<file path="config.mk">
export PLATFORM = ihp-sg13g2
export DESIGN_NAME = axi4s_to_vid_out_flat
export DESIGN_NICKNAME = d
export VERILOG_FILES = /design/src/rtl/axi4s_to_vid_out_if.sv /design/src/rtl/axi4s_to_vid_out.sv /design/src/flat_wrapper.sv
export SDC_FILE = /design/constraint.sdc
export NUM_CORES = 1
export LEC_CHECK = 0
export BUFFER_PORTS_ARGS = -buffer_cell sg13g2_buf_2
export CAP_MARGIN = 0
export CORE_MARGIN = 20
export CORE_UTILIZATION = 59
export DETAILED_ROUTE_END_ITERATION = 8
export PLACE_DENSITY = 0.88
export SYNTH_ARGS = -nofsm -noshare
export SYNTH_HDL_FRONTEND = slang
export SYNTH_SLANG_ARGS = --single-unit
</file>
<file path="constraint.sdc">
create_clock -name aclk -period 4.9 [get_ports aclk]
set_input_delay 0.735 -clock aclk [delete_from_list [all_inputs] [get_ports aclk]]
set_output_delay 0.735 -clock aclk [all_outputs]
set_load 0.1 [all_outputs]
</file>
<file path="src/rtl/axi4s_to_vid_out_if.sv">
// rtl/axi4s_to_vid_out_if.sv - AXI4-Stream video beat bundle (tdata/tvalid/tready/tuser/tlast)
//   master: drives tdata, tvalid, tuser (start of frame), tlast (end of line); samples tready
//   slave : samples tdata, tvalid, tuser, tlast; drives tready
interface axi4s_to_vid_out_if #(
  parameter int DATA_WIDTH = 16
) ();
  logic [DATA_WIDTH-1:0] tdata;
  logic                  tvalid;
  logic                  tready;
  logic                  tuser;
  logic                  tlast;

  modport master (output tdata, output tvalid, output tuser, output tlast, input tready);
  modport slave  (input tdata, input tvalid, input tuser, input tlast, output tready);
endinterface

</file>
<file path="src/rtl/axi4s_to_vid_out.sv">
// rtl/axi4s_to_vid_out.sv - AXI4-Stream video to parallel video with raster timing, FIFO and frame lock
//   aclk, rst (async, active high), aclken (global clock enable)
//   s_axis_video    : slave stream, tuser = start of frame, tlast = end of line
//   vid_data/vid_de/vid_hblank/vid_vblank/vid_hsync/vid_vsync : registered raster outputs
//   locked          : lock FSM is in RUN
//   underflow/sof_error/eol_error : one-cycle error pulses
module axi4s_to_vid_out #(
  parameter int DATA_WIDTH     = 16,
  parameter int H_ACTIVE       = 640,
  parameter int H_FP           = 16,
  parameter int H_SYNC         = 96,
  parameter int H_BP           = 48,
  parameter int V_ACTIVE       = 480,
  parameter int V_FP           = 10,
  parameter int V_SYNC         = 2,
  parameter int V_BP           = 33,
  parameter int FIFO_ADDR_BITS = 5
) (
  input  logic                  aclk,
  input  logic                  rst,
  input  logic                  aclken,
  axi4s_to_vid_out_if.slave     s_axis_video,
  output logic [DATA_WIDTH-1:0] vid_data,
  output logic                  vid_de,
  output logic                  vid_hblank,
  output logic                  vid_vblank,
  output logic                  vid_hsync,
  output logic                  vid_vsync,
  output logic                  locked,
  output logic                  underflow,
  output logic                  sof_error,
  output logic                  eol_error
);
  localparam int H_TOTAL = H_ACTIVE + H_FP + H_SYNC + H_BP;
  localparam int V_TOTAL = V_ACTIVE + V_FP + V_SYNC + V_BP;
  localparam int HW      = $clog2(H_TOTAL);
  localparam int VW      = $clog2(V_TOTAL);
  localparam int AW      = FIFO_ADDR_BITS;
  localparam int DEPTH   = 1 << AW;

  localparam logic [HW-1:0] H_LAST = HW'(H_TOTAL - 1);
  localparam logic [HW-1:0] H_ACT  = HW'(H_ACTIVE);
  localparam logic [HW-1:0] H_EOL  = HW'(H_ACTIVE - 1);
  localparam logic [HW-1:0] H_SS   = HW'(H_ACTIVE + H_FP);
  localparam logic [HW-1:0] H_SE   = HW'(H_ACTIVE + H_FP + H_SYNC);
  localparam logic [VW-1:0] V_LAST = VW'(V_TOTAL - 1);
  localparam logic [VW-1:0] V_ACT  = VW'(V_ACTIVE);
  localparam logic [VW-1:0] V_SS   = VW'(V_ACTIVE + V_FP);
  localparam logic [VW-1:0] V_SE   = VW'(V_ACTIVE + V_FP + V_SYNC);

  typedef enum logic [1:0] {ST_SYNC = 2'd0, ST_WAIT = 2'd1, ST_RUN = 2'd2} state_t;

  state_t state_q, state_d;

  // Raster counters
  logic [HW-1:0] hcnt_q, hcnt_d;
  logic [VW-1:0] vcnt_q, vcnt_d;
  logic          h_wrap, frame_end, active, at_origin, at_eol;

  always_comb begin
    h_wrap    = (hcnt_q == H_LAST);
    frame_end = h_wrap && (vcnt_q == V_LAST);
    hcnt_d    = h_wrap ? '0 : hcnt_q + 1'b1;
    vcnt_d    = vcnt_q;
    if (h_wrap) vcnt_d = (vcnt_q == V_LAST) ? '0 : vcnt_q + 1'b1;
    active    = (hcnt_q < H_ACT) && (vcnt_q < V_ACT);
    at_origin = (hcnt_q == '0) && (vcnt_q == '0);
    at_eol    = (hcnt_q == H_EOL);
  end

  always_ff @(posedge aclk or posedge rst) begin
    if (rst) begin
      hcnt_q <= '0;
      vcnt_q <= '0;
    end else if (aclken) begin
      hcnt_q <= hcnt_d;
      vcnt_q <= vcnt_d;
    end
  end

  // FWFT FIFO: word = {tuser, tlast, tdata}; pointers carry a wrap bit
  logic [DATA_WIDTH+1:0] mem [DEPTH];
  logic [AW:0]           wr_ptr_q, rd_ptr_q;
  logic                  empty, full, accept, wr_en, pop;
  logic [AW-1:0]         wr_addr;
  logic [DATA_WIDTH+1:0] head;

  assign empty  = (wr_ptr_q == rd_ptr_q);
  assign full   = (wr_ptr_q[AW] != rd_ptr_q[AW]) && (wr_ptr_q[AW-1:0] == rd_ptr_q[AW-1:0]);
  assign head   = mem[rd_ptr_q[AW-1:0]];
  assign s_axis_video.tready = aclken && !rst && ((state_q == ST_SYNC) || !full);
  assign accept = s_axis_video.tvalid && s_axis_video.tready;
  // SYNC flushes every cycle, so a SOF beat accepted there lands in slot 0
  assign wr_en   = accept && ((state_q != ST_SYNC) || s_axis_video.tuser);
  assign wr_addr = (state_q == ST_SYNC) ? '0 : wr_ptr_q[AW-1:0];

  always_ff @(posedge aclk) begin
    if (wr_en) mem[wr_addr] <= {s_axis_video.tuser, s_axis_video.tlast, s_axis_video.tdata};
  end

  always_ff @(posedge aclk or posedge rst) begin
    if (rst) begin
      wr_ptr_q <= '0;
      rd_ptr_q <= '0;
    end else if (aclken) begin
      if (state_q == ST_SYNC) begin
        rd_ptr_q <= '0;
        wr_ptr_q <= wr_en ? (AW+1)'(1) : '0;
      end else begin
        if (wr_en) wr_ptr_q <= wr_ptr_q + 1'b1;
        if (pop)   rd_ptr_q <= rd_ptr_q + 1'b1;
      end
    end
  end

  // Lock FSM: state register
  always_ff @(posedge aclk or posedge rst) begin
    if (rst)         state_q <= ST_SYNC;
    else if (aclken) state_q <= state_d;
  end

  logic sof_missing, sof_early;
  assign sof_missing = at_origin && !head[DATA_WIDTH+1];
  assign sof_early   = !at_origin && head[DATA_WIDTH+1];

  // Lock FSM: next state
  always_comb begin
    state_d = state_q;
    case (state_q)
      ST_SYNC: if (accept && s_axis_video.tuser) state_d = ST_WAIT;
      ST_WAIT: if (frame_end && !empty) state_d = ST_RUN;
      ST_RUN: begin
        if (active) begin
          if (empty || sof_missing) state_d = ST_SYNC;
          else if (sof_early)       state_d = ST_WAIT;
        end
      end
      default: state_d = ST_SYNC;
    endcase
  end

  // Lock FSM: outputs (pop and next values of the registered outputs)
  logic                  uf_d, sof_d, eol_d;
  logic [DATA_WIDTH-1:0] pix_d;
  always_comb begin
    pop   = 1'b0;
    uf_d  = 1'b0;
    sof_d = 1'b0;
    eol_d = 1'b0;
    pix_d = '0;
    if (state_q == ST_RUN && active) begin
      if (empty)                        uf_d  = 1'b1;
      else if (sof_missing || sof_early) sof_d = 1'b1;
      else begin
        pop   = 1'b1;
        pix_d = head[DATA_WIDTH-1:0];
        eol_d = (head[DATA_WIDTH] != at_eol);
      end
    end
  end

  always_ff @(posedge aclk or posedge rst) begin
    if (rst) begin
      vid_data   <= '0;
      vid_de     <= 1'b0;
      vid_hblank <= 1'b0;
      vid_vblank <= 1'b0;
      vid_hsync  <= 1'b0;
      vid_vsync  <= 1'b0;
      locked     <= 1'b0;
      underflow  <= 1'b0;
      sof_error  <= 1'b0;
      eol_error  <= 1'b0;
    end else if (aclken) begin
      vid_data   <= pix_d;
      vid_de     <= active;
      vid_hblank <= (hcnt_q >= H_ACT);
      vid_vblank <= (vcnt_q >= V_ACT);
      vid_hsync  <= (hcnt_q >= H_SS) && (hcnt_q < H_SE);
      vid_vsync  <= (vcnt_q >= V_SS) && (vcnt_q < V_SE);
      locked     <= (state_d == ST_RUN);
      underflow  <= uf_d;
      sof_error  <= sof_d;
      eol_error  <= eol_d;
    end
  end
endmodule

</file>
<file path="src/flat_wrapper.sv">
// flat-port wrapper written by rule: the top's interface ports become plain ports
module axi4s_to_vid_out_flat 
#(
  parameter int DATA_WIDTH     = 16,
  parameter int H_ACTIVE       = 640,
  parameter int H_FP           = 16,
  parameter int H_SYNC         = 96,
  parameter int H_BP           = 48,
  parameter int V_ACTIVE       = 480,
  parameter int V_FP           = 10,
  parameter int V_SYNC         = 2,
  parameter int V_BP           = 33,
  parameter int FIFO_ADDR_BITS = 5
)
  (aclk, rst, aclken, vid_data, vid_de, vid_hblank, vid_vblank, vid_hsync, vid_vsync, locked, underflow, sof_error, eol_error, s_axis_video_tdata, s_axis_video_tvalid, s_axis_video_tuser, s_axis_video_tlast, s_axis_video_tready);
  axi4s_to_vid_out_if #(.DATA_WIDTH(DATA_WIDTH)) s_axis_video_i ();
  input  logic aclk;
  input  logic rst;
  input  logic aclken;
  output logic [DATA_WIDTH-1:0] vid_data;
  output logic vid_de;
  output logic vid_hblank;
  output logic vid_vblank;
  output logic vid_hsync;
  output logic vid_vsync;
  output logic locked;
  output logic underflow;
  output logic sof_error;
  output logic eol_error;
  input wire logic [$bits(s_axis_video_i.tdata)-1:0] s_axis_video_tdata;
  input wire logic [$bits(s_axis_video_i.tvalid)-1:0] s_axis_video_tvalid;
  input wire logic [$bits(s_axis_video_i.tuser)-1:0] s_axis_video_tuser;
  input wire logic [$bits(s_axis_video_i.tlast)-1:0] s_axis_video_tlast;
  output wire logic [$bits(s_axis_video_i.tready)-1:0] s_axis_video_tready;
  assign s_axis_video_i.tdata = s_axis_video_tdata;
  assign s_axis_video_i.tvalid = s_axis_video_tvalid;
  assign s_axis_video_i.tuser = s_axis_video_tuser;
  assign s_axis_video_i.tlast = s_axis_video_tlast;
  assign s_axis_video_tready = s_axis_video_i.tready;
  axi4s_to_vid_out #(.DATA_WIDTH(DATA_WIDTH), .H_ACTIVE(H_ACTIVE), .H_FP(H_FP), .H_SYNC(H_SYNC), .H_BP(H_BP), .V_ACTIVE(V_ACTIVE), .V_FP(V_FP), .V_SYNC(V_SYNC), .V_BP(V_BP), .FIFO_ADDR_BITS(FIFO_ADDR_BITS)) u_core (.aclk(aclk), .rst(rst), .aclken(aclken), .s_axis_video(s_axis_video_i), .vid_data(vid_data), .vid_de(vid_de), .vid_hblank(vid_hblank), .vid_vblank(vid_vblank), .vid_hsync(vid_hsync), .vid_vsync(vid_vsync), .locked(locked), .underflow(underflow), .sof_error(sof_error), .eol_error(eol_error));
endmodule
</file>
# Yosys cells after proc, flatten, opt, wreduce, memory -nomap -nowiden
# Memories as Yosys holds them, arrays and structs flattened.
# Index checks and enable logic that the tools add are counted.
[totals] register_bits=59 latchBits=0 ramBits=576 romBits=0 in_bits=22 output_inout_bits=26 word_cells=101 memories=1
[mem_list] memory="u_core.mem" words=32 width=18 read_ports=1 rd_clocked_by_memory_dff=0 wr=1 line="axi4s_to_vid_out.sv:82" source="logic [DATA_WIDTH+1:0] mem [DEPTH];"
[op_classes] addsub=4 multipliers=0 n_div=0 n_lt_le_gt_ge=8 eq_ne=10 shifts=0 n_mux=30 bitwise_logic=0 reduce_logical=33
[ops] operator="16-bit two-way mux" count=3
[ops] operator="10-bit equality test (second input constant)" count=3
[ops] operator="6-bit two-way mux" count=4
[ops] operator="10-bit by 1-bit adder with 10-bit output (second input constant)" count=2
[ops] operator="10-bit >= comparator (second input constant)" count=2
[ops] operator="10-bit by 9-bit >= comparator with 1-bit output (second input constant)" count=2
[ops] operator="10-bit logical NOT" count=2
[ops] operator="10-bit less-than comparator (second input constant)" count=2
[ops] operator="10-bit by 9-bit less-than comparator with 1-bit output (second input constant)" count=2
[ops] operator="10-bit two-way mux" count=2
[ops] operator="1-bit logical AND" count=15
[ops] operator="1-bit two-way mux" count=14
[ops] operator="6-bit by 1-bit adder with 6-bit output (second input constant)" count=2
[ops] operator="2-bit two-way mux" count=5
[ops] operator="6-bit equality test" count=1
[ops] operator="2-bit one-hot mux with 3 select lines" count=1
[ops] operator="2-bit AND reduction" count=3
[ops] operator="2-bit nonzero test" count=3
[ops] operator="5-bit equality test" count=1
[ops] operator="1-bit logical NOT" count=5
[ops] operator="5-bit two-way mux" count=1
[ops] operator="2-bit equality test (second input constant)" count=2
[ops] operator="1-bit logical OR" count=4
[ops] operator="2-bit by 1-bit equality test with 1-bit output (second input constant)" count=1
[ops] operator="2 further kinds" count=3

# Depth between registers and ports, before layout
# Gate-level depths: netlist of run 1.
[depth] ltp_word=10 ltp_mapped=12

# Least setup slack after synthesis of run 1
# No wires, ideal clock.
[synth_path] path_kind="in2out" startpoint="input port rst" endpoint="output port s_axis_video_tready" arrival_time_ns=2.501 slack_ns=1.664 path_stages=3 n_path_buf=0 cell_sequence="inv_1 -> nand2_1 -> nor2_1"
[synth_between] elab_chain_cells=3
[synth_lines] item="from (decl)" line="flat_wrapper.sv:18" source="input logic rst;"
[synth_lines] item="1-bit logical NOT (no line)"
[synth_lines] item="1-bit logical AND (2 in series)" line="axi4s_to_vid_out.sv:91" source="assign s_axis_video.tready = aclken && !rst && ((state_q == ST_SYNC) || !full);"
[synth_lines] item="to (decl)" line="flat_wrapper.sv:34" source="output wire logic [$bits(s_axis_video_i.tready)-1:0] s_axis_video_tready;"
# No other way between the ends.

# Final worst setup path of run 1
[layout_path] startpoint="register u_core.rd_ptr_q[0]" endpoint="register u_core.vid_data[9]"
[layout_between] elab_chain_cells=7 elab_cells_between_ends=9 cone_classes="eq/ne: 1; mux: 3; reduce/logical: 4; memory: 1"
[layout_lines] item="from (decl)" line="axi4s_to_vid_out.sv:83" source="logic [AW:0] wr_ptr_q, rd_ptr_q;"
[layout_lines] item="from (signal assigned)" line="axi4s_to_vid_out.sv:111" source="if (pop) rd_ptr_q <= rd_ptr_q + 1'b1;"
[layout_lines] item="memory read 32 x 18 bit"
[layout_lines] item="1-bit logical NOT" line="axi4s_to_vid_out.sv:123" source="assign sof_missing = at_origin && !head[DATA_WIDTH+1];"
[layout_lines] item="1-bit logical AND" line="axi4s_to_vid_out.sv:123"
[layout_lines] item="1-bit logical OR" line="axi4s_to_vid_out.sv:153" source="else if (sof_missing || sof_early) sof_d = 1'b1;"
[layout_lines] item="16-bit two-way mux" line="axi4s_to_vid_out.sv:153"
[layout_lines] item="16-bit two-way mux *" line="axi4s_to_vid_out.sv:152" source="if (empty) uf_d = 1'b1;"
[layout_lines] item="16-bit two-way mux *" line="axi4s_to_vid_out.sv:151" source="if (state_q == ST_RUN && active) begin"
[layout_lines] item="to (signal assigned)" line="axi4s_to_vid_out.sv:175" source="vid_data <= pix_d;"
[layout_lines] item="to (decl)" line="axi4s_to_vid_out.sv:23" source="output logic [DATA_WIDTH-1:0] vid_data,"
# Every way passes the cells marked *; elsewhere a longest branch is shown, timed or not.
# A chain may end at the register's enable or synchronous reset.

==> results_dict.tcl, run 1 <==
set metrics [dict create \
    p_leak_nw 2230 \
    finalCriticalPeriod_ns 2.88 \
    antenna_found_initial 0 \
    slew_violations 0 \
    hp-class "reg -> reg" \
    cts_buffers 97 \
    synth-xor-area-share_pct 0.772 \
    rsz0062_at_grt "no" \
    overflow 0 \
    grt_max_degree 17 \
    post_cts.repair.setup_buffers 0 \
    postRouteAntennaNets 0 \
    synth_comb_area_leader "multiplexers" \
    clk_latency_ns 0.34 \
    final_util_pct 68.9 \
    grt_pass1_wl_um 152000 \
    dr.pass1.iters 6 \
    cts.reportedPaths.clkPinSlew_ns 0.02 \
    rr_worst_depth 12 \
    fmax_mhz 348 \
    synthTopCellsByArea "dfrbpq_1 57%, mux2_1 20%, mux4_1 11%, buf_1 1.4%, buf_8 1.4%" \
    status "finished, violations left" \
    totalWireLength_um 101000 \
    final_common_cell "dfrbpq_1" \
    slew_headroom_pct 64.5 \
    worstHoldStart "u_core.vid_hblank" \
    wl_per_cell_um 36.6 \
    drcViolationCount 0 \
    start_kind "flip-flop" \
    ios 48 \
    drv_fanout 1 \
    skew_ns 0.0205 \
    die_y_um 344 \
    synth_top_area_share_pct 56.9 \
    drt-vias-per-instance 6.60 \
    grt_pass1_vias 19300 \
    timing.rr.start "u_core.rd_ptr_q[0]" \
    cp-end-kind "flip-flop" \
    power_density_mw_per_mm2 213 \
    rows 79 \
    dp_hpwl_um 72400 \
    clockRootBuffer "buf_16" \
    io_buffers 47 \
    syn_to_final_growth_pct 14.7 \
    failed_checks "fanout limit" \
    cts_buffer_depth 3 \
    start_util_pct 60.1 \
    synthDistinctLibCells 35 \
    die-area_mm2 0.118 \
    ys_seq_area_share_pct 56.9 \
    setup_viol 0 \
    cts_tree "built" \
    fin_setup_tns_ns 0 \
    placed_cell_area_mm2 0.0581 \
    r2r-end "u_core.vid_data[9]" \
    cp_data_required_time_ns 5.11 \
    ir_drop_v 0.00390 \
    syn_area_mm2 0.0545 \
    place_congestion 0.462 \
    cts.sinks 634 \
    avgSynthCellArea_um2 27.0 \
    hold_path_end "u_core.vid_hblank" \
    route.vias.total 18100 \
    synth_simple_gate_area_share_pct 3.99 \
    rrSetupSlack_ns 2.02 \
    synth_area_leader_cell "dfrbpq_1" \
    initialDrtViolationCount 1154 \
    finalInstanceArea_mm2 0.0625 \
    final_cell_mix "634 x dfrbpq_1, 597 x mux2_1, 576 x tiehi" \
    cp_max_fo 8 \
    synth_compound_area_share_pct 1.83 \
    worst_pin_slew_ns 0.890 \
    yosys_register_bits 634 \
    period_share_pct 58.7 \
    dp_slack_ns 1.88 \
    insertedDiodeCount 0 \
    arrival_ns 3.09 \
    die_w_um 344 \
    critPathKind "reg -> reg" \
    postCtsHoldBufs 0 \
    synthCells 2022 \
    h-tree-depth 4 \
    coreArea_mm2 0.0907 \
    final.setup.worst_slack_ns 2.02 \
    n_tap_cell 0 \
    hold_depth 2 \
    drv_cap 0 \
    drive_gt1_share_pct 5.54 \
    finalHoldViolCount 0 \
    cts_resized 0 \
    finalNetCount 2767 \
    synthMuxAreaShare_pct 31.1 \
    ys.warnings.count 1 \
    grt_usage_pct 11.1 \
]
[power breakdown]
group | internal, mW | total, mW | switching, mW
Clock | 2.90 | 4.41 | 1.51
Sequential | 7.38 | 7.50 | 0.124
Combinational | 0.780 | 1.40 | 0.619
Total | 11.1 | 13.3 | 2.25
[cells by family after synthesis]
group	after synthesis
mux	758
flops	634
buf+inv	259
simple gates	243
compound gates	98
xor+xnor	29
other cells	1
[how the worst max path moves through the flow]
stage                                   from                  end
after global routing      u_core.rd_ptr_q[0]   u_core.vid_data[3]
after floorplan                          rst  s_axis_video_tready
after detailed placement                 rst    u_core.mem[29][3]
final                     u_core.rd_ptr_q[0]   u_core.vid_data[9]
after global placement                   rst    u_core.mem[29][3]
after CTS                 u_core.rd_ptr_q[2]   u_core.vid_data[6]
[per-layer routing]
metal	GRT usage (%)	vias up	wire, um
Metal5	0	-	8
Metal4	0.168	4	3160
Metal3	17.3	479	43400
Metal2	27.8	8747	54000
Metal1	-	8883	-
[registers in the layout (all words and copies together), names as in the netlist]
signal,cells
u_core.eol_error,1
u_core.hcnt_q,10
u_core.locked,1
u_core.mem,576
u_core.rd_ptr_q,6
u_core.sof_error,1
u_core.state_q,1
u_core.underflow,1
u_core.vcnt_q,10
u_core.vid_data,16
u_core.vid_de,1
u_core.vid_hblank,1
u_core.vid_hsync,1
u_core.vid_vblank,1
u_core.vid_vsync,1
u_core.wr_ptr_q,6
[Yosys cell counts]
master    instances
dfrbpq_1        634
mux2_1          597
mux4_1          161
buf_1           107
nor2_1           57
buf_2            52
buf_4            51
a21oi_1          38
nand2_1          36
buf_8            32
nor3_1           31
o21ai_1          30
a21o_1           22
nand3_1          22
nand2b_1         19
nor2b_1          17
xnor2_1          17
and2_1           16
inv_1            14
nand4_1          13
xor2_1           12
nor4_1           10
and4_1            7
or2_1             5
a22oi_1           4
a221oi_1          3
or3_1             3
and3_1            2
buf_16            2
nor3_2            2
nor4_2            2
a21oi_2           1
inv_2             1
nand2_2           1
tiehi             1
[critical path: stages, from the launching register on]
cell      delay (ns)
dfrbpq_1        0.27
buf_1           0.17
buf_1           0.27
buf_1           0.25
buf_1           0.32
buf_1           0.31
buf_1           0.31
mux4_1          0.31
mux4_1          0.21
and2_1          0.09
a21oi_1         0.07
nor3_1          0.05
a21o_1          0.12
[stage by stage]
step,std cells,power (mW),hold slack (ns)
CTS,2744,13.3,0.298
global placement,2646,8.87,0.282
detailed placement,2646,8.91,0.290
finish,2744,13.3,0.292
floorplan,2597,8.64,0.271
global route,2744,13.6,0.321
[area by class of cell]
cell class / instances / area (um2)
clock buffer: 98 / 4450
fill: 3536 / 28200
inverter: 15 / 83.5
multi-input combinational: 1128 / 20600
sequential: 634 / 31100
tie: 576 / 4180
timing repair buffer: 293 / 2210
Power figures use the tool's default switching activity.
==> run 2, diff against run 1 <==
Clock period 4.9 ns to 2.8 ns, I/O delays scaled along.
==> run 2 against run 1 <==
The flow still finishes with violations (fanout limit). Sequential share of layout area decreased by 0.30 points. Global-route usage up 0.42 points. Sequential power grew 75%. Core utilization increased by 0.41 points. Largest cell class unchanged.
==> results_dict.tcl, run 2 (synthesized netlist as in run 1, its figures left out) <==
set metrics [dict create \
    grt_usage_pct 11.5 \
    postRouteAntennaNets 0 \
    cts.sinks 634 \
    regMostFlops "u_core.mem" \
    drv_fanout 1 \
    antenna_found_initial 0 \
    period_share_pct 88.2 \
    drv_cap 0 \
    power_density_mw_per_mm2 371 \
    final_cell_mix "634 x dfrbpq_1, 597 x mux2_1, 576 x tiehi" \
    rsz0062_at_grt "no" \
    die-area_mm2 0.118 \
    fin_setup_tns_ns 0 \
    rrSetupSlack_ns 0.33 \
    clockRootBuffer "buf_16" \
    r2r-end "u_core.vid_data[3]" \
    io_buffers 47 \
    p_leak_nw 2220 \
    cts_tree "built" \
    grt_pass1_vias 19400 \
    skew_ns 0.0306 \
    cts.reportedPaths.clkPinSlew_ns 0.02 \
    ir_drop_v 0.00603 \
    rows 79 \
    slew_headroom_pct 68.4 \
    post_cts.repair.setup_buffers 0 \
    cts_resized 0 \
    critPathKind "reg -> reg" \
    clk_latency_ns 0.35 \
    drt-vias-per-instance 6.60 \
    grt_max_degree 17 \
    slew_violations 0 \
    arrival_ns 2.67 \
    postCtsHoldBufs 0 \
    fmax_mhz 405 \
    totalWireLength_um 105000 \
    cp_data_required_time_ns 3.00 \
    coreArea_mm2 0.0907 \
    failed_checks "fanout limit" \
    initialDrtViolationCount 1223 \
    hold_path_end "u_core.mem[27][0]" \
    cp_max_fo 8 \
    ios 48 \
    dr.pass1.iters 5 \
    setup_viol 0 \
    finalNetCount 2794 \
    dp_hpwl_um 76900 \
    worstHoldStart "s_axis_video_tdata[0]" \
    syn_to_final_growth_pct 15.3 \
    finalHoldViolCount 0 \
    timing.rr.start "u_core.rd_ptr_q[2]" \
    insertedDiodeCount 0 \
    status "finished, violations left" \
    drcViolationCount 0 \
    die_w_um 344 \
    die_y_um 344 \
    largest_reg_flops 576 \
    n_tap_cell 0 \
    cp-end-kind "flip-flop" \
    grt_pass1_wl_um 156000 \
    hold_depth 2 \
    worst_pin_slew_ns 0.793 \
    drive_gt1_share_pct 7.29 \
    reg_top3 "u_core.mem: 576 flops, u_core.vid_data: 16 flops" \
    rr_worst_depth 11 \
    place_congestion 0.468 \
    final_util_pct 69.3 \
    start_kind "flip-flop" \
    finalCriticalPeriod_ns 2.47 \
    h-tree-depth 4 \
    final_common_cell "dfrbpq_1" \
    cts_buffers 97 \
    start_util_pct 60.1 \
    hp-class "in -> reg" \
    wl_per_cell_um 37.9 \
    overflow 0 \
    route.vias.total 18300 \
    cts_buffer_depth 3 \
]
run 2: cell count changes in the layout (fill, tap and decap cells not counted), sizes merged:
cell  delta
buf     +27
run 2: cell type report:
| type | instances | area (um2) |
|---|---|---|
| Timing Repair Buffer | 320 | 2590 |
| Multi-Input combinational cell | 1128 | 20600 |
| Tie cell | 576 | 4180 |
| Sequential cell | 634 | 31100 |
| Inverter | 15 | 83.5 |
| Clock buffer | 98 | 4450 |
| Fill cell | 3526 | 27800 |
run 2: worst max-delay path by stage:
stage,from,endpoint,cells past startpoint
final,u_core.rd_ptr_q[2],u_core.vid_data[3],11
after global routing,u_core.rd_ptr_q[2],u_core.vid_data[3],11
after CTS,u_core.rd_ptr_q[2],u_core.vid_data[3],11
after detailed placement,u_core.rd_ptr_q[2],u_core.vid_data[3],11
after global placement,u_core.rd_ptr_q[2],u_core.vid_data[14],8
after floorplan,rst,s_axis_video_tready,3
run 2: power by group:
group / total, mW / internal, mW / switching [mW]
clock: 7.73 / 5.08 / 2.65
combinational: 2.45 / 1.36 / 1.09
sequential: 13.1 / 12.9 / 0.218
run 2: per-stage QoR:
stage	instance area (um2)	power, mW	instances	hold WS (ns)	setup slack [ns]
floorplan	58700	15.1	2597	0.271	0.194
global placement	58500	15.5	2673	0.282	0.427
detailed placement	58500	15.6	2673	0.290	0.388
CTS	62900	23.3	2771	0.243	0.343
global route	62900	23.8	2771	0.228	0.217
finish	62900	23.3	2771	0.290	0.329
run 2: critical path, cell delays in order, from the launching register on:
cell and delay [ns]:
dfrbpq_1 0.32, buf_1 0.34, buf_2 0.29, buf_2 0.25, buf_1 0.25, mux4_1 0.29
mux2_1 0.14, nor2_1 0.11, nor3_1 0.09, a21oi_1 0.09, nor3_1 0.06, a21o_1 0.11
run 2: layer usage:
metal / wire (um) / global-route usage [%] / share of wire [%]
Metal2: 55300 / 28.3 / 53
Metal3: 45200 / 18.0 / 43
Metal4: 4140 / 0.534 / 3.9
Metal5: 320 / 0.110 / 0.31
